Note: the PDK is modified. The flow below ran on IHP SG13G2 with a modified .lib file, in which the cells' delays, pin capacitances and power were randomly rescaled. The results are therefore not those of the original IHP SG13G2. The other PDK files (.lef, .gds, wire RC) are unchanged.

## config.mk

```make
export PLATFORM = ihp-sg13g2
export DESIGN_NAME = gray_sweep_ctrl
export DESIGN_NICKNAME = d
export VERILOG_FILES = /design/src/rtl/gray_sweep_ctrl.sv
export SDC_FILE = /design/constraint.sdc
export NUM_CORES = 1
export LEC_CHECK = 0
export BUFFER_PORTS_ARGS = -buffer_cell sg13g2_buf_4
export CORE_ASPECT_RATIO = 1.2
export CORE_MARGIN = 22
export CORE_UTILIZATION = 29
export DETAILED_ROUTE_END_ITERATION = 12
export LIB_FILES = /design/modified/sg13g2_stdcell_typ_1p20V_25C.lib
export PLACE_DENSITY = 0.53
export SYNTH_ARGS = -nofsm -noshare
export SYNTH_HDL_FRONTEND = slang
export SYNTH_SLANG_ARGS = --single-unit
```

## constraint.sdc

```tcl
create_clock -name clk -period 0.8 [get_ports clk]
set_input_delay 0.24 -clock clk [delete_from_list [all_inputs] [get_ports clk]]
set_output_delay 0.24 -clock clk [all_outputs]
set_load 0.005 [all_outputs]
```

## src/rtl/gray_sweep_ctrl.sv

```systemverilog
`timescale 1ns/1ps
// Sweep sequencer for a binary-to-gray converter: drives every code, waits SETTLE cycles,
// and hands each {bin,gray} pair out over valid/ready. Define GRAY_SWEEP_CHECK_EN for the sticky err comparator.
module gray_sweep_ctrl #(
    parameter int WIDTH  = 4,
    parameter int SETTLE = 2
) (
    input  logic             clk,
    input  logic             rst,
    input  logic             start,
    input  logic             dir,
    input  logic             cont,
    input  logic             abort,
    output logic [WIDTH-1:0] bin_o,
    input  logic [WIDTH-1:0] gray_i,
    output logic             busy,
    output logic             out_valid,
    input  logic             out_ready,
    output logic [WIDTH-1:0] out_bin,
    output logic [WIDTH-1:0] out_gray,
    output logic             done,
    output logic             err
);

    typedef enum logic [1:0] {
        S_IDLE   = 2'd0,
        S_SETTLE = 2'd1,
        S_HOLD   = 2'd2
    } state_t;

    // Capture happens on the edge that closes the SETTLE-th cycle after bin_o moved.
    localparam logic [3:0] SETTLE_LAST = 4'(SETTLE - 1);

    state_t           state_q, state_d;
    logic [WIDTH-1:0] bin_q, bin_d;
    logic [WIDTH-1:0] out_bin_q, out_bin_d;
    logic [WIDTH-1:0] out_gray_q, out_gray_d;
    logic [WIDTH-1:0] code_q, code_d;
    logic [3:0]       cnt_q, cnt_d;
    logic             dir_q, dir_d;
    logic             cont_q, cont_d;
    logic             valid_q, valid_d;
    logic             done_q, done_d;
    logic             hs;

`ifdef GRAY_SWEEP_CHECK_EN
    logic             err_q, err_d;

    function automatic logic [WIDTH-1:0] to_gray(input logic [WIDTH-1:0] b);
        return b ^ (b >> 1);
    endfunction
`endif

    assign hs = valid_q & out_ready;

    always_comb begin
        state_d    = state_q;
        bin_d      = bin_q;
        out_bin_d  = out_bin_q;
        out_gray_d = out_gray_q;
        code_d     = code_q;
        cnt_d      = cnt_q;
        dir_d      = dir_q;
        cont_d     = cont_q;
        valid_d    = valid_q;
        done_d     = 1'b0;
`ifdef GRAY_SWEEP_CHECK_EN
        err_d      = err_q;
`endif
        case (state_q)
            S_IDLE: begin
                if (start && !abort) begin
                    state_d = S_SETTLE;
                    bin_d   = dir ? {WIDTH{1'b1}} : {WIDTH{1'b0}};
                    cnt_d   = 4'd0;
                    dir_d   = dir;
                    cont_d  = cont;
                    code_d  = '0;
`ifdef GRAY_SWEEP_CHECK_EN
                    err_d   = 1'b0;
`endif
                end
            end
            S_SETTLE: begin
                if (abort) begin
                    state_d = S_IDLE;
                end else if (cnt_q == SETTLE_LAST) begin
                    out_bin_d  = bin_q;
                    out_gray_d = gray_i;
                    valid_d    = 1'b1;
                    state_d    = S_HOLD;
`ifdef GRAY_SWEEP_CHECK_EN
                    if (gray_i != to_gray(bin_q)) begin
                        err_d = 1'b1;
                    end
`endif
                end else begin
                    cnt_d = cnt_q + 4'd1;
                end
            end
            S_HOLD: begin
                if (abort) begin
                    state_d = S_IDLE;
                    valid_d = 1'b0;
                end else if (hs) begin
                    valid_d = 1'b0;
                    code_d  = code_q + WIDTH'(1);
                    // code_q counts pairs already accepted, so all-ones means this was the last one.
                    if (!cont_q && (code_q == {WIDTH{1'b1}})) begin
                        state_d = S_IDLE;
                        done_d  = 1'b1;
                    end else begin
                        bin_d   = dir_q ? (bin_q - WIDTH'(1)) : (bin_q + WIDTH'(1));
                        state_d = S_SETTLE;
                        cnt_d   = 4'd0;
                    end
                end
            end
            default: begin
                state_d = S_IDLE;
                valid_d = 1'b0;
            end
        endcase
    end

    always_ff @(posedge clk or posedge rst) begin
        if (rst) begin
            state_q    <= S_IDLE;
            bin_q      <= '0;
            out_bin_q  <= '0;
            out_gray_q <= '0;
            code_q     <= '0;
            cnt_q      <= 4'd0;
            dir_q      <= 1'b0;
            cont_q     <= 1'b0;
            valid_q    <= 1'b0;
            done_q     <= 1'b0;
`ifdef GRAY_SWEEP_CHECK_EN
            err_q      <= 1'b0;
`endif
        end else begin
            state_q    <= state_d;
            bin_q      <= bin_d;
            out_bin_q  <= out_bin_d;
            out_gray_q <= out_gray_d;
            code_q     <= code_d;
            cnt_q      <= cnt_d;
            dir_q      <= dir_d;
            cont_q     <= cont_d;
            valid_q    <= valid_d;
            done_q     <= done_d;
`ifdef GRAY_SWEEP_CHECK_EN
            err_q      <= err_d;
`endif
        end
    end

    assign bin_o     = bin_q;
    assign busy      = (state_q != S_IDLE);
    assign out_valid = valid_q;
    assign out_bin   = out_bin_q;
    assign out_gray  = out_gray_q;
    assign done      = done_q;
`ifdef GRAY_SWEEP_CHECK_EN
    assign err       = err_q;
`else
    assign err       = 1'b0;
`endif

endmodule

```

## ihp-sg13g2_excerpts/config.mk

```make
# From ihp-sg13g2/config.mk (excerpt)
# A value set with ?= is a default, which the design's own settings replace.
export DONT_USE_CELLS += \
sg13g2_lgcp_1 \
sg13g2_sighold \
sg13g2_slgcp_1 \
sg13g2_dfrbp_2
export IO_PLACER_V ?= Metal2
export IO_PLACER_H ?= Metal3
export MIN_ROUTING_LAYER    ?= Metal2
export MAX_ROUTING_LAYER    ?= Metal5
```

## ihp-sg13g2_excerpts/tech.lef

```lef
# From ihp-sg13g2/lef/sg13g2_tech.lef (excerpt)
LAYER Metal2
  TYPE ROUTING ;
  DIRECTION VERTICAL ;
  PITCH 0.48 ;
  WIDTH 0.20 ;
END Metal2
LAYER Metal3
  TYPE ROUTING ;
  DIRECTION HORIZONTAL ;
  PITCH 0.42 ;
  WIDTH 0.20 ;
END Metal3
LAYER Metal4
  TYPE ROUTING ;
  DIRECTION VERTICAL ;
  PITCH 0.48 ;
  WIDTH 0.20 ;
END Metal4
LAYER Metal5
  TYPE ROUTING ;
  DIRECTION HORIZONTAL ;
  PITCH 0.42 ;
  WIDTH 0.20 ;
END Metal5
# From ihp-sg13g2/lef/sg13g2_stdcell.lef (excerpt)
SITE CoreSite
  CLASS CORE ;
  SIZE 0.48 BY 3.78 ;
END CoreSite
```

## ihp-sg13g2_excerpts/setRC.tcl

```tcl
# From ihp-sg13g2/setRC.tcl (excerpt)
# kohm/um and pF/um, for estimates until the routed wires are extracted.
set_layer_rc -layer Metal2 -resistance 2.53519E-03 -capacitance 1.69121E-04
set_layer_rc -layer Metal3 -resistance 1.54329E-03 -capacitance 1.82832E-04
set_layer_rc -layer Metal4 -resistance 6.31424E-04 -capacitance 1.66454E-04
set_layer_rc -layer Metal5 -resistance 6.84051E-04 -capacitance 8.57431E-05
set_wire_rc -signal -resistance 2.07259E-03 -capacitance 1.73072E-04
set_wire_rc -clock -resistance 2.48603E-03 -capacitance 1.44812E-04
```

## ihp-sg13g2_excerpts/modified/cells.lib

```liberty
/* Modified .lib (not the original IHP SG13G2 values) */
/* Excerpt of the modified library that the flow read. Cells: for some kinds of gate, the type with
   the most total area after synthesis of the first run. It also covers part of the worst setup path
   after layout of the first run. Delay tables are given for some arcs of that path, cut to the rows
   and columns near its slews and loads. Of an arc's conditions, only those that set its delay on
   the path are kept. The other tables are samples, cut to their first index points. Everything else
   is left out. */
/* /design/modified/sg13g2_stdcell_typ_1p20V_25C.lib (modified) */
library (sg13g2_stdcell_typ_1p20V_25C) {
  delay_model : table_lookup;
  capacitive_load_unit (1,pf);
  leakage_power_unit : "1pW";
  time_unit : "1ns";
  voltage_unit : "1V";
  input_threshold_pct_fall : 50;
  input_threshold_pct_rise : 50;
  nom_voltage : 1.2;
  output_threshold_pct_fall : 50;
  output_threshold_pct_rise : 50;
  slew_lower_threshold_pct_fall : 20;
  slew_lower_threshold_pct_rise : 20;
  slew_upper_threshold_pct_fall : 80;
  slew_upper_threshold_pct_rise : 80;
  power_lut_template (POWER_7x7ds1) {
    variable_1 : input_transition_time;
    variable_2 : total_output_net_capacitance;
  }
  lu_table_template (TIMING_DELAY_7x7ds1) {
    variable_1 : input_net_transition;
    variable_2 : total_output_net_capacitance;
  }
  power_lut_template (passive_POWER_7x1ds1) {
    variable_1 : input_transition_time;
  }
  cell (sg13g2_a21oi_1) {
    area : 9.072;
    cell_leakage_power : 93.8711;
    pin (Y) {
      direction : "output";
      function : "!((A1*A2)+B1)";
    }
    pin (A1) {
      direction : "input";
      capacitance : 0.00346601;
      rise_capacitance : 0.00343381;
      fall_capacitance : 0.00349821;
    }
    pin (A2) {
      direction : "input";
      capacitance : 0.00350691;
      rise_capacitance : 0.00356019;
      fall_capacitance : 0.00345363;
    }
    pin (B1) {
      direction : "input";
      capacitance : 0.00331003;
      rise_capacitance : 0.00339112;
      fall_capacitance : 0.00322896;
    }
  }
  cell (sg13g2_a221oi_1) {
    area : 14.5152;
    pin (Y) {
      direction : "output";
      function : "!((A1*A2)+(B1*B2)+C1)";
      timing () {
        related_pin : "B1";
        timing_sense : negative_unate;
        timing_type : combinational;
        when : "(A1 * !A2 * B2 * !C1)";
        cell_rise (TIMING_DELAY_7x7ds1) {
          index_1 ("0.0186, 0.0966");
          index_2 ("0.001, 0.0234, 0.039");
          values ( \
            "0.0553526, 0.171815, 0.251596", \
            "0.0708209, 0.189051, 0.269179" \
          );
        }
      }
    }
    pin (A1) {
      direction : "input";
      capacitance : 0.00341153;
      rise_capacitance : 0.00338244;
      fall_capacitance : 0.00344063;
    }
    pin (A2) {
      direction : "input";
      capacitance : 0.00345284;
      rise_capacitance : 0.00350837;
      fall_capacitance : 0.00339732;
    }
    pin (B1) {
      direction : "input";
      capacitance : 0.00336321;
      rise_capacitance : 0.00335364;
      fall_capacitance : 0.00337278;
    }
    pin (B2) {
      direction : "input";
      capacitance : 0.00347368;
      rise_capacitance : 0.00354804;
      fall_capacitance : 0.00339933;
    }
    pin (C1) {
      direction : "input";
      capacitance : 0.00328429;
      rise_capacitance : 0.00337338;
      fall_capacitance : 0.00319519;
    }
  }
  cell (sg13g2_and3_1) {
    area : 12.7008;
    cell_leakage_power : 126.129;
    pin (X) {
      direction : "output";
      function : "(A*B*C)";
      timing () {
        related_pin : "A";
        timing_sense : positive_unate;
        timing_type : combinational;
        cell_rise (TIMING_DELAY_7x7ds1) {
          index_1 ("0.0186, 0.0966");
          index_2 ("0.001, 0.0234");
          values ( \
            "0.0557382, 0.102615", \
            "0.075454, 0.122647" \
          );
        }
      }
    }
    pin (A) {
      direction : "input";
      capacitance : 0.00207929;
      rise_capacitance : 0.00207345;
      fall_capacitance : 0.00208512;
    }
    pin (B) {
      direction : "input";
      capacitance : 0.00206182;
      rise_capacitance : 0.00209635;
      fall_capacitance : 0.00202728;
    }
    pin (C) {
      direction : "input";
      capacitance : 0.00206843;
      rise_capacitance : 0.00211282;
      fall_capacitance : 0.00202405;
    }
  }
  cell (sg13g2_buf_1) {
    area : 7.2576;
    cell_leakage_power : 148.928;
    pin (X) {
      direction : "output";
      function : "A";
      timing () {
        related_pin : "A";
        timing_sense : positive_unate;
        timing_type : combinational;
        cell_rise (TIMING_DELAY_7x7ds1) {
          index_1 ("0.0186, 0.0966, 0.174");
          index_2 ("0.001, 0.0234");
          values ( \
            "0.0273355, 0.0634233", \
            "0.0456359, 0.0820754", \
            "0.0570834, 0.0939284" \
          );
        }
      }
    }
    pin (A) {
      direction : "input";
      capacitance : 0.00221812;
      rise_capacitance : 0.00224688;
      fall_capacitance : 0.00218937;
    }
  }
  cell (sg13g2_dfrbpq_1) {
    area : 48.9888;
    cell_leakage_power : 367.572;
    pin (Q) {
      direction : "output";
      function : "IQ";
      timing () {
        related_pin : "CLK";
        timing_sense : non_unate;
        timing_type : rising_edge;
        cell_rise (TIMING_DELAY_7x7ds1) {
          index_1 ("0.0186, 0.0966, 0.174");
          index_2 ("0.001, 0.0234");
          values ( \
            "0.15006, 0.212694", \
            "0.186128, 0.249314", \
            "0.21077, 0.27384" \
          );
        }
      }
    }
    pin (CLK) {
      direction : "input";
      capacitance : 0.00224344;
      rise_capacitance : 0.00240517;
      fall_capacitance : 0.00205475;
      internal_power () {
        rise_power (passive_POWER_7x1ds1) {
          index_1 ("0.0186, 0.0966, 0.174");
          values ( \
            "0.0104945, 0.0101275, 0.0101526" \
          );
        }
      }
    }
    pin (D) {
      direction : "input";
      capacitance : 0.00114989;
      rise_capacitance : 0.00114172;
      fall_capacitance : 0.00115807;
    }
    pin (RESET_B) {
      direction : "input";
      capacitance : 0.00412019;
      rise_capacitance : 0.00412824;
      fall_capacitance : 0.00411349;
    }
    ff (IQ,IQN) {
      clear : "RESET_B'";
      clocked_on : "CLK";
      next_state : "D";
    }
  }
  cell (sg13g2_inv_1) {
    area : 5.4432;
    cell_leakage_power : 82.5342;
    pin (Y) {
      direction : "output";
      function : "!(A)";
      timing () {
        related_pin : "A";
        timing_sense : negative_unate;
        timing_type : combinational;
        cell_rise (TIMING_DELAY_7x7ds1) {
          index_1 ("0.0186, 0.0966, 0.174");
          index_2 ("0.001, 0.0234, 0.039");
          values ( \
            "0.0160405, 0.0662196, 0.0999469", \
            "0.0310701, 0.0993556, 0.134427", \
            "0.0385783, 0.125603, 0.164765" \
          );
        }
      }
    }
    pin (A) {
      direction : "input";
      capacitance : 0.00217926;
      rise_capacitance : 0.00221859;
      fall_capacitance : 0.00213994;
    }
  }
  cell (sg13g2_mux2_1) {
    area : 18.144;
    cell_leakage_power : 263.583;
    pin (X) {
      direction : "output";
      function : "(!S*A0)+(S*A1)";
      timing () {
        related_pin : "A0";
        timing_sense : positive_unate;
        timing_type : combinational;
        cell_rise (TIMING_DELAY_7x7ds1) {
          index_1 ("0.0186, 0.0966");
          index_2 ("0.001, 0.0234");
          values ( \
            "0.0552114, 0.104564", \
            "0.0800298, 0.129615" \
          );
        }
      }
      internal_power () {
        related_pin : "S";
        rise_power (POWER_7x7ds1) {
          index_1 ("0.0186, 0.0966");
          index_2 ("0.001, 0.0234, 0.039");
          values ( \
            "0.00644451, 0.00671473, 0.00673426", \
            "0.00637966, 0.00663618, 0.00667764" \
          );
        }
      }
    }
    pin (A0) {
      direction : "input";
      capacitance : 0.00239127;
      rise_capacitance : 0.00242779;
      fall_capacitance : 0.00235475;
    }
    pin (A1) {
      direction : "input";
      capacitance : 0.00248076;
      rise_capacitance : 0.00251713;
      fall_capacitance : 0.0024444;
    }
    pin (S) {
      direction : "input";
      capacitance : 0.00434327;
      rise_capacitance : 0.00438307;
      fall_capacitance : 0.00430347;
    }
  }
  cell (sg13g2_nand2b_1) {
    area : 9.072;
    cell_leakage_power : 87.4602;
    pin (Y) {
      direction : "output";
      function : "!(!A_N*B)";
      timing () {
        related_pin : "B";
        timing_sense : negative_unate;
        timing_type : combinational;
        cell_fall (TIMING_DELAY_7x7ds1) {
          index_1 ("0.0186, 0.0966");
          index_2 ("0.001, 0.0234");
          values ( \
            "0.0238489, 0.0834788", \
            "0.0385365, 0.105819" \
          );
        }
      }
    }
    pin (A_N) {
      direction : "input";
      capacitance : 0.00242155;
      rise_capacitance : 0.00245387;
      fall_capacitance : 0.00238924;
    }
    pin (B) {
      direction : "input";
      capacitance : 0.0032674;
      rise_capacitance : 0.00339521;
      fall_capacitance : 0.0031396;
    }
  }
  cell (sg13g2_nor2_1) {
    area : 7.2576;
    cell_leakage_power : 101.167;
    pin (Y) {
      direction : "output";
      function : "!(A+B)";
      timing () {
        related_pin : "A";
        timing_sense : negative_unate;
        timing_type : combinational;
        cell_rise (TIMING_DELAY_7x7ds1) {
          index_1 ("0.0186, 0.0966");
          index_2 ("0.001, 0.0234");
          values ( \
            "0.0352362, 0.14525", \
            "0.0551129, 0.171394" \
          );
        }
      }
    }
    pin (A) {
      direction : "input";
      capacitance : 0.00307109;
      rise_capacitance : 0.0030423;
      fall_capacitance : 0.00309987;
    }
    pin (B) {
      direction : "input";
      capacitance : 0.00294825;
      rise_capacitance : 0.0030227;
      fall_capacitance : 0.00287379;
    }
  }
  cell (sg13g2_o21ai_1) {
    area : 9.072;
    cell_leakage_power : 117.775;
    pin (Y) {
      direction : "output";
      function : "!((A1+A2)*B1)";
      timing () {
        related_pin : "A1";
        timing_sense : negative_unate;
        timing_type : combinational;
        cell_fall (TIMING_DELAY_7x7ds1) {
          index_1 ("0.174, 0.3294, 0.6408");
          index_2 ("0.001, 0.0234, 0.039");
          values ( \
            "0.0647179, 0.148535, 0.197318", \
            "0.0802584, 0.183275, 0.237565", \
            "0.0990662, 0.23649, 0.302306" \
          );
        }
      }
      internal_power () {
        related_pin : "B1";
        rise_power (POWER_7x7ds1) {
          index_1 ("0.0186, 0.0966");
          index_2 ("0.001, 0.0234");
          values ( \
            "0.00181245, 0.00236207", \
            "0.00164831, 0.00210947" \
          );
        }
      }
    }
    pin (A1) {
      direction : "input";
      capacitance : 0.0028321;
      rise_capacitance : 0.00290991;
      fall_capacitance : 0.00275429;
    }
    pin (A2) {
      direction : "input";
      capacitance : 0.0028061;
      rise_capacitance : 0.00296313;
      fall_capacitance : 0.00264907;
    }
    pin (B1) {
      direction : "input";
      capacitance : 0.00269609;
      rise_capacitance : 0.00277168;
      fall_capacitance : 0.0026205;
    }
  }
  cell (sg13g2_or2_1) {
    area : 9.072;
    cell_leakage_power : 143.619;
    pin (X) {
      direction : "output";
      function : "(A+B)";
      timing () {
        related_pin : "A";
        timing_sense : positive_unate;
        timing_type : combinational;
        cell_fall (TIMING_DELAY_7x7ds1) {
          index_1 ("0.0186, 0.0966, 0.174");
          index_2 ("0.001, 0.0234");
          values ( \
            "0.0612007, 0.103868", \
            "0.0805781, 0.123788", \
            "0.0941127, 0.138434" \
          );
        }
      }
    }
    pin (A) {
      direction : "input";
      capacitance : 0.00195031;
      rise_capacitance : 0.00194285;
      fall_capacitance : 0.00195777;
    }
    pin (B) {
      direction : "input";
      capacitance : 0.00181472;
      rise_capacitance : 0.00185568;
      fall_capacitance : 0.00177376;
    }
  }
  cell (sg13g2_tielo) {
    area : 7.2576;
    cell_leakage_power : 68.2606;
    pin (L_LO) {
      direction : "output";
      function : "0";
    }
  }
  cell (sg13g2_xnor2_1) {
    area : 14.5152;
    cell_leakage_power : 161.657;
    pin (Y) {
      direction : "output";
      function : "!(A^B)";
      timing () {
        related_pin : "A";
        timing_sense : non_unate;
        timing_type : combinational;
        cell_rise (TIMING_DELAY_7x7ds1) {
          index_1 ("0.0186, 0.0966");
          index_2 ("0.001, 0.0234, 0.039");
          values ( \
            "0.0315497, 0.108121, 0.160281", \
            "0.0475239, 0.126778, 0.17915" \
          );
        }
      }
    }
    pin (A) {
      direction : "input";
      capacitance : 0.00545314;
      rise_capacitance : 0.00548533;
      fall_capacitance : 0.00542094;
    }
    pin (B) {
      direction : "input";
      capacitance : 0.00493566;
      rise_capacitance : 0.00495632;
      fall_capacitance : 0.004915;
    }
  }
}
```

The following results are with the modified .lib, not the original.
Use of the excerpt's cells after synthesis of the first run

Instances and area:

| cell type                     | number | area of all instances (um^2) |
|---|---|---|
| dfrbpq_1                      | 26     | 1,273.7 |
| mux2_1                        | 11     | 199.6 |
| o21ai_1                       | 15     | 136.1 |
| nand2b_1                      | 9      | 81.6 |
| a21oi_1                       | 8      | 72.6 |
| nor2_1                        | 10     | 72.6 |
| inv_1                         | 9      | 49.0 |
| xnor2_1                       | 2      | 29.0 |
| or2_1                         | 3      | 27.2 |
| and3_1                        | 2      | 25.4 |
| a221oi_1                      | 1      | 14.5 |
| buf_1                         | 2      | 14.5 |
| tielo                         | 1      | 7.3 |
| types not in the excerpt (15) | 35     | 346.4 |
| total                         | 134    | 2,349.5 |

Worst setup path after layout of the first run, arc by arc

With extracted wires. A load is pins plus wire; the timer also models wire resistance, so a delay can differ from the table's value at that load.

Path type: register to register
Launch clock arrival: 0.1019 ns

Arc by arc:

| cell type | pins   | edges      | input wire delay (ns) | input transition (ns) | fanout | load (pF) | arc delay (ns) | output arrival (ns) |
|---|---|---|---|---|---|---|---|---|
| dfrbpq_1  | CLK->Q | rise->rise | 0.0000                | 0.0278                | 4      | 0.0179    | 0.2016         | 0.3034 |
| nand2b_1  | B->Y   | rise->fall | 0.0001                | 0.0772                | 2      | 0.0090    | 0.0581         | 0.3616 |
| or2_1     | A->X   | fall->fall | 0.0001                | 0.0429                | 2      | 0.0149    | 0.0937         | 0.4554 |
| a221oi_1  | B1->Y  | fall->rise | 0.0002                | 0.0411                | 5      | 0.0214    | 0.1664         | 0.6221 |
| o21ai_1   | A1->Y  | rise->fall | 0.0003                | 0.1869                | 1      | 0.0046    | 0.0796         | 0.7020 |
| o21ai_1   | B1->Y  | fall->rise | 0.0000                | 0.0462                | 1      | 0.0021    | 0.0279         | 0.7300 |

Arrival: 0.7300 ns
Required time: 0.7832 ns
Path slack: 0.0532 ns

The following results are with the modified .lib, not the original.
==> impl_metrics.ini, run 1 <==
[outcome]
status = completed

[place]
dp.cells = 171
globalplace.congestion = 0.506
hpwl_mm = 3.60
place_area_um2 = 2810
dp_slack_ns = 0.0246
io_buffers = 25

[cells_and_area]
drive_above_1_share_pct = 20.8
antenna_cells = 0
area_growth_pct = 23.3
nNetsFinal = 189
n_fill_cell = 503
multi_input_area_um2 = 991
stdcell_area_um2 = 2900
seq_area_um2 = 1270
final_cells = 178

[floorplan]
fp-row-count = 25
die_area_um2 = 18000
die-height_um = 143
pin_count = 27
fp.coreArea_um2 = 7760
die_w_um = 126
nWellTaps = 0
start_util_pct = 30.3

[routing]
postRouteAntennaNets = 0
wl_mm = 4.50
first_pass_iters = 4
num_vias = 1077
wl_per_cell_um = 25.3
first_iter_violations = 41
via_per_inst = 6.05
drc_errors = 0

[sta]
finalSetupViolations = 0
final_hold_viol_count = 0
drv_fanout = 0
period_needed_ns = 0.747
slew_violations = 0
finalClockSkew_ns = 0.00497
worst_pin_slew_ns = 0.187
fin_setup_tns_ns = 0
slew_headroom_pct = 92.5
post-route-period-util_pct = 93.3
max_freq_mhz = 1340
rsz0062_at_grt = no
worst_slack_ns = 0.0532

[worst_setup_path]
crit_required_ns = 0.78
r2r-start = code_q[3]
critPathArrivalTime_ns = 0.73
startpoint = code_q[3]
path_class = flip-flop to flip-flop
crit_path_end_kind = flip-flop
cp_max_fo = 5
cp-start-kind = flip-flop

[synthesis]
yosys.area_share.simple_pct = 19.9
synth_compound_area_share_pct = 11.9
ys_types = 28
yosys.area.top_type = dfrbpq_1
synth_top_cell_area_share_pct = 54.2
yosysWarnings = 1
synth_area_um2 = 2350
syn_area_per_cell_um2 = 17.5
syn_inst = 134
synth_area_leaders = dfrbpq_1, mux2_1, o21ai_1
ys_ff_latch = 26
synthXorXnorAreaFrac_pct = 1.85
seq_area_frac_synth_pct = 54.2
syn_nets = 145
synth_comb_area_leader = simple AND/OR/NAND/NOR gates
muxShareOfSynthArea_pct = 8.49

[global_route]
track_usage_pct = 3.62
antenna_found_initial = 0
grt_pass1_wl_mm = 7.01
overflow = 0
grt_max_degree = 9
grt_pass1_vias = 1085

[clock_tree]
cts_num_sinks = 26
cts_made_buffers = 5
path_clk_slew_ns = 0.03
cts_setup_buffers = 0
clock-root-buffer = buf_4
clock_path_buffers = 2
tritoncts = built
hold_buffers = 0
insertion_delay_ns = 0.10
htree_levels = 2

[min_path]
min_from = bin_o[3]
hp-class = flip-flop to flip-flop

[power]
p_leak_nw = 369
powerDensity_nw_per_um2 = 1380
vdd_drop_max_mv = 6.23

[job]
drv_cap = 0
Yosys cell counts:
cell       n
inv_1      9
a21o_1     1
nand3_1    4
mux2_1    11
and2_1     1
and3_1     2
xor2_1     1
dfrbpq_1  26
a221oi_1   1
nand2b_2   1
or2_1      3
buf_4      1
nor2b_2    1
a22oi_1    4
and4_1     1
o21ai_1   15
a21oi_1    8
tielo      1
nor2_1    10
xnor2_1    2
nand2b_1   9
nand2_1   10
nor2_2     2
nor3_1     3
or4_1      1
nor2b_1    3
nand2_2    1
buf_1      2
state kept, by name, indices dropped and copies added, names as in the netlist:
name,count
bin_o,4
cnt_q,4
code_q,4
cont_q,1
dir_q,1
done,1
out_bin,4
out_gray,4
out_valid,1
state_q,2
report_power, final:
part	switching (mW)	internal [mW]	total, mW
Clock	0.256	0.223	0.479
Sequential	0.232	2.24	2.47
Combinational	0.446	0.597	1.04
Total	0.934	3.06	4.00
what timing repair did:
| item | 4_1_cts | 5_1_grt |
|---|---|---|
| gates resized for setup | 0 | 0 |
| setup endpoints to repair | 0 | 1 |
| endpoints found under the hold margin | 0 | 0 |
critical path, cell delays in order, from the launching register on:
cell and delay, ns:
dfrbpq_1 0.20, nand2b_1 0.06, or2_1 0.09, a221oi_1 0.17, o21ai_1 0.08, o21ai_1 0.03
logic make-up (layout without fill, tap and decap cells):
family,Yosys count,count (layout)
DFF,26,26
and+or+nand+nor,52,52
other,1,1
xor gates and xnor gates,3,3
buffers and inverters,12,56
muxes,11,11
AOI/OAI and AO/OA,29,29
final timing paths:
path | end | slack (ns) | cells past startpoint
worst min register to register | bin_o[3] | 0.27 | 2
worst max register to register | cnt_q[1] | 0.05 | 5
max in group asynchronous | cnt_q[1] | 0.28 | 3
min in group asynchronous | bin_o[3] | 0.37 | 2
worst max-delay path | cnt_q[1] | 0.05 | 5
worst min-delay path | bin_o[3] | 0.27 | 2
stage by stage:
stage	total power [mW]	hold slack, ns	util [%]
3_5_place_dp	3.55	0.262	36.2
4_1_cts	4.06	0.267	37.4
2_1_floorplan	2.94	0.242	-
5_1_grt	4.24	0.265	37.4
6_report	4.00	0.267	37.4
3_3_place_gp	3.54	0.256	36.2
layout make-up:
cell class	instances	area share, %
Inverter	9	1.69
Sequential cell	26	44.0
Clock buffer	7	3.01
Tie cell	1	0.250
Multi-Input combinational cell	95	34.2
Timing Repair Buffer	40	16.9
cells in the final DEF, fill, tap and decap left out, drive strengths merged:
master / netlist / layout
and3: 2 / 2
or2: 3 / 3
and4: 1 / 1
nor2b: 4 / 4
xor2: 1 / 1
a22oi: 4 / 4
a21oi: 8 / 8
or4: 1 / 1
inv: 9 / 9
tielo: 1 / 1
mux2: 11 / 11
nor3: 3 / 3
a21o: 1 / 1
nand3: 4 / 4
dfrbpq: 26 / 26
xnor2: 2 / 2
nand2: 11 / 11
a221oi: 1 / 1
and2: 1 / 1
buf: 3 / 47
o21ai: 15 / 15
nand2b: 10 / 10
nor2: 12 / 12
per-layer routing:
layer / global-route usage, % / vias up / wire (µm)
Metal3: 5.62 / 20 / 1990
Metal4: 0 / 2 / 36
Metal1: - / 570 / -
Metal2: 9.35 / 485 / 2470
Metal5: 0 / - / 4
Note: power is estimated with default switching activity, not from simulation.
==> run 2: changes to the inputs <==
- CORE_UTILIZATION: 29 -> 45
- PLACE_DENSITY: 0.53 -> 0.75
- SETUP_SLACK_MARGIN: default -> 0.5
The following results are with the modified .lib, not the original.
==> run 2 against run 1 <==
  * Worst hold slack better by 0.0047 ns
  * Highest routed layer is now Metal4
  * Via count grew 25%
  * Count of clock-buffer cells in the layout did not move
==> impl_metrics.ini, run 2 (synthesis gave the netlist of run 1 again) <==
[outcome]
status = completed

[worst_setup_path]
cpPeakStageDelay_ns = 0.20
r2r-start = state_q[0]
path_class = flip-flop to flip-flop
crit_path_cell_trace = nand2b_1 > nor3_2 > a221oi_1 > buf_2 > o21ai_1 > o21ai_1
critPathArrivalTime_ns = 0.72
startpoint = state_q[0]
cp_common_cell = o21ai_1
crit_required_ns = 0.79
crit_path_end_kind = flip-flop
cp-start-kind = flip-flop
cpMaxStageDelayCell = dfrbpq_2
crit_buf_inv = 1
crit_family = flip-flops
cp_max_fo = 6

[clock_tree]
htree_levels = 2
path_clk_slew_ns = 0.03
clock_path_buffers = 2
cts_made_buffers = 5
tritoncts = built
insertion_delay_ns = 0.10
cts_num_sinks = 26
clock-root-buffer = buf_4

[min_path]
hp-class = input pin to flip-flop
min_from = gray_i[3]

[sta]
rsz0062_at_grt = yes
fin_setup_tns_ns = 0
finalSetupViolations = 0
final_hold_viol_count = 0
period_needed_ns = 0.728
drv_fanout = 0
max_freq_mhz = 1370
timing.hold.ws_ns = 0.271
worst_pin_slew_ns = 0.118
post-route-period-util_pct = 91.1
slew_headroom_pct = 95.3
slew_violations = 0
finalClockSkew_ns = 0.00346
worst_slack_ns = 0.0715

[routing]
num_vias = 1345
wl_per_cell_um = 25.7
drc_errors = 0
wl_mm = 5.79
via_per_inst = 5.98
first_iter_violations = 63
postRouteAntennaNets = 0
first_pass_iters = 4

[power]
combPwrFrac_pct = 37.0
seqPwrFrac_pct = 52.9
power.share.clock_pct = 10.1
vdd_drop_max_mv = 7.71
p_sw_mw = 1.19
switching_share_pct = 25.2
finalPower_mw = 4.72
intPower_mw = 3.53
powerDensity_nw_per_um2 = 1280
p_leak_nw = 135

[global_route]
grt_max_degree = 9
track_usage_pct = 5.23
grt_pass1_vias = 1212
antenna_found_initial = 0
grt_pass1_wl_mm = 7.80
overflow = 0

[floorplan]
fp.coreArea_um2 = 4970
die_w_um = 110
nWellTaps = 0
die-height_um = 123
pin_count = 27
die_area_um2 = 13500
fp-row-count = 20
start_util_pct = 47.3

[place]
io_buffers = 25
dp_slack_ns = 0.0258
hpwl_mm = 3.34
globalplace.congestion = 0.495

[cells_and_area]
multi_input_area_um2 = 1050
n_fill_cell = 205
nNetsFinal = 235
antenna_cells = 0
layout_commonest_cell = buf_1
mostFrequentLayoutCells = buf_1, buf_4, o21ai_1, dfrbpq_2, buf_8
utilization_pct = 74.2
seq_area_um2 = 1300
drive_above_1_share_pct = 38.2
area_growth_pct = 56.9

[job]
drv_cap = 0
run 2: path summary, 6_finish.rpt:
| check | end | cells after the start | slack (ns) |
|---|---|---|---|
| max | cnt_q[1] | 6 | 0.07 |
| min | out_gray[3] | 2 | 0.27 |
| max reg2reg | cnt_q[1] | 6 | 0.07 |
| min reg2reg | out_gray[0] | 1 | 0.28 |
| max in group asynchronous | out_bin[1] | 3 | 0.44 |
| min in group asynchronous | cnt_q[1] | 3 | 0.33 |
run 2: metal layers:
metal,routed length (µm),share of wire (%),global-route usage (%)
Metal4,487,8.4,0
Metal3,2170,37,7.34
Metal2,3140,54,14.5
Metal5,0,0,0
run 2: metrics by stage:
stage                     instance area (µm²)  cells
after floorplan                          2410    134
after global placement                   2820    164
after detailed placement                 2820    164
after CTS                                3420    212
after global routing                     3690    225
final                                    3690    225
run 2: cell type report:
| cell class | instances | share of cell area (%) |
|---|---|---|
| clock inverters | 1 | 0.148 |
| tie cells | 1 | 0.197 |
| inverters | 9 | 2.36 |
| multi-input cells | 95 | 28.6 |
| flip-flops and latches | 26 | 35.3 |
| clock buffers | 7 | 2.36 |
| repair buffers | 86 | 31.1 |
run 2: timing repair:
action / in CTS / in global routing
setup endpoints to repair: 67 / 67
pin swaps: 9 / 10
setup buffers: 40 / 13
hold buffers: 0 / 0
resized for setup: 33 / 24
run 2: power by group through the flow:
stage	Clock, mW	Sequential [mW]	Combinational (mW)
after floorplan	0	2.48	0.512
after global placement	0	2.53	0.995
after detailed placement	0	2.55	1.02
after CTS	0.482	2.47	1.45
after global routing	0.533	2.54	1.90
final	0.476	2.50	1.75
==> run 3: changes to the inputs <==
- CORE_MARGIN: 22 -> 24
The following results are with the modified .lib, not the original.
==> run 3 against run 2 <==
  * Sequential cell count did not move
  * Clock skew rose by 0.00063 ns
  * Sequential power barely moved
  * Worst setup slack got worse by 0.0010 ns
  * Combinational power fell by 5%
  * Count of clock-buffer cells in the layout did not move
  * Maximum frequency fell by 0.14%
  * First-iteration DRC count rose by 94%
  * Wire length fell by 6.0%
  * Global-route usage fell by 0.092 points
  * Clock power fell by 1%
  * Sequential share of layout area rose by 0.53 points
  * Largest cell class unchanged
==> impl_metrics.ini, run 3 (synthesis gave the netlist of run 1 again) <==
[clock_tree]
cts_made_buffers = 5
tritoncts = built
path_clk_slew_ns = 0.03
insertion_delay_ns = 0.10
clock-root-buffer = buf_4
clock_path_buffers = 2
hold_buffers = 0
htree_levels = 2
cts_num_sinks = 26

[worst_setup_path]
critPathArrivalTime_ns = 0.72
cp_max_fo = 5
cpMaxStageDelayCell = dfrbpq_2
cp_common_cell = o21ai_1
path_class = flip-flop to flip-flop
crit_path_end_kind = flip-flop
crit_family = flip-flops
crit_buf_inv = 2
cpPeakStageDelay_ns = 0.20
crit_path_cell_trace = buf_1 > nand2b_1 > nor3_2 > a221oi_1 > buf_2 > o21ai_1 > o21ai_1
crit_required_ns = 0.79
cp-start-kind = flip-flop

[floorplan]
fp-row-count = 20
die-height_um = 127
nWellTaps = 0
start_util_pct = 47.3
die_area_um2 = 14500
pin_count = 27
die_w_um = 114
fp.coreArea_um2 = 4970

[cells_and_area]
area_growth_pct = 54.6
utilization_pct = 73.1
antenna_cells = 0
layout_commonest_cell = buf_1
nNetsFinal = 233
drive_above_1_share_pct = 36.3
final_cells = 223
stdcell_area_um2 = 3630
mostFrequentLayoutCells = buf_1, buf_4, o21ai_1, dfrbpq_2

[routing]
wl_mm = 5.45
num_vias = 1265
first_iter_violations = 122
postRouteAntennaNets = 0
wl_per_cell_um = 24.4
drc_errors = 0
via_per_inst = 5.67
first_pass_iters = 4

[sta]
post-route-period-util_pct = 91.2
slew_violations = 0
rsz0062_at_grt = yes
slew_headroom_pct = 95.8
worst_pin_slew_ns = 0.105
max_freq_mhz = 1370
finalClockSkew_ns = 0.00409
final_hold_viol_count = 0
fin_setup_tns_ns = 0
period_needed_ns = 0.729
worst_slack_ns = 0.0705
finalSetupViolations = 0
drv_fanout = 0
timing.hold.ws_ns = 0.267

[place]
hpwl_mm = 3.47
io_buffers = 25
dp.cells = 163
globalplace.congestion = 0.466
dp_slack_ns = 0.0246
place_area_um2 = 2810

[power]
powerDensity_nw_per_um2 = 1280
p_leak_nw = 140
vdd_drop_max_mv = 23.0
finalPower_mw = 4.64

[global_route]
grt_pass1_wl_mm = 7.97
grt_max_degree = 9
track_usage_pct = 5.14
antenna_found_initial = 0
grt_pass1_vias = 1189
overflow = 0

[outcome]
status = completed

[job]
drv_cap = 0

[min_path]
hp-class = flip-flop to flip-flop
-- run 3: cell count changes in the layout (fill, tap and decap cells not counted), sizes merged --
cell,before,now
buf,93,91
-- run 3: final cells by class --
cell class / count / area [µm²]
clock buffer: 7 / 87.1
clock inverter: 1 / 5.44
fill: 202 / 1340
inverter: 9 / 88.9
multi-input combinational: 95 / 1040
sequential: 26 / 1300
tie: 1 / 7.26
timing repair buffer: 84 / 1100
-- run 3: report_power, final --
group | switching [mW] | internal, mW
Clock | 0.245 | 0.226
Sequential | 0.213 | 2.29
Combinational | 0.687 | 0.984
Total | 1.15 | 3.50
-- run 3: what timing repair did --
| item | CTS | global route |
|---|---|---|
| pin swaps | 9 | 13 |
| resized for setup | 42 | 6 |
| endpoints found under the setup margin | 67 | 67 |
| setup buffers | 38 | 14 |
-- run 3: path summary, 6_finish.rpt --
| check | depth (start not counted) | endpoint | start | slack [ns] |
|---|---|---|---|---|
| max | 7 | cnt_q[1] | state_q[1] | 0.07 |
| min | 2 | code_q[0] | code_q[0] | 0.27 |
| max reg2reg | 7 | cnt_q[1] | state_q[1] | 0.07 |
| min reg2reg | 2 | code_q[0] | code_q[0] | 0.27 |
| max in group asynchronous | 3 | bin_o[0] | rst | 0.45 |
| min in group asynchronous | 3 | bin_o[3] | rst | 0.33 |
-- run 3: layer usage --
metal   wire (µm)  vias up  global-route usage, %
Metal1          -      652                      -
Metal2       3200      575                   13.9
Metal3       2080       38                   7.29
Metal4        168        0                 0.0986
Metal5          0        -                      0
-- run 3: tightest hold or removal path, cell delays in order (launching register included) --
cell	delay, ns
dfrbpq_2	0.18
inv_1	0.03
a21oi_1	0.03
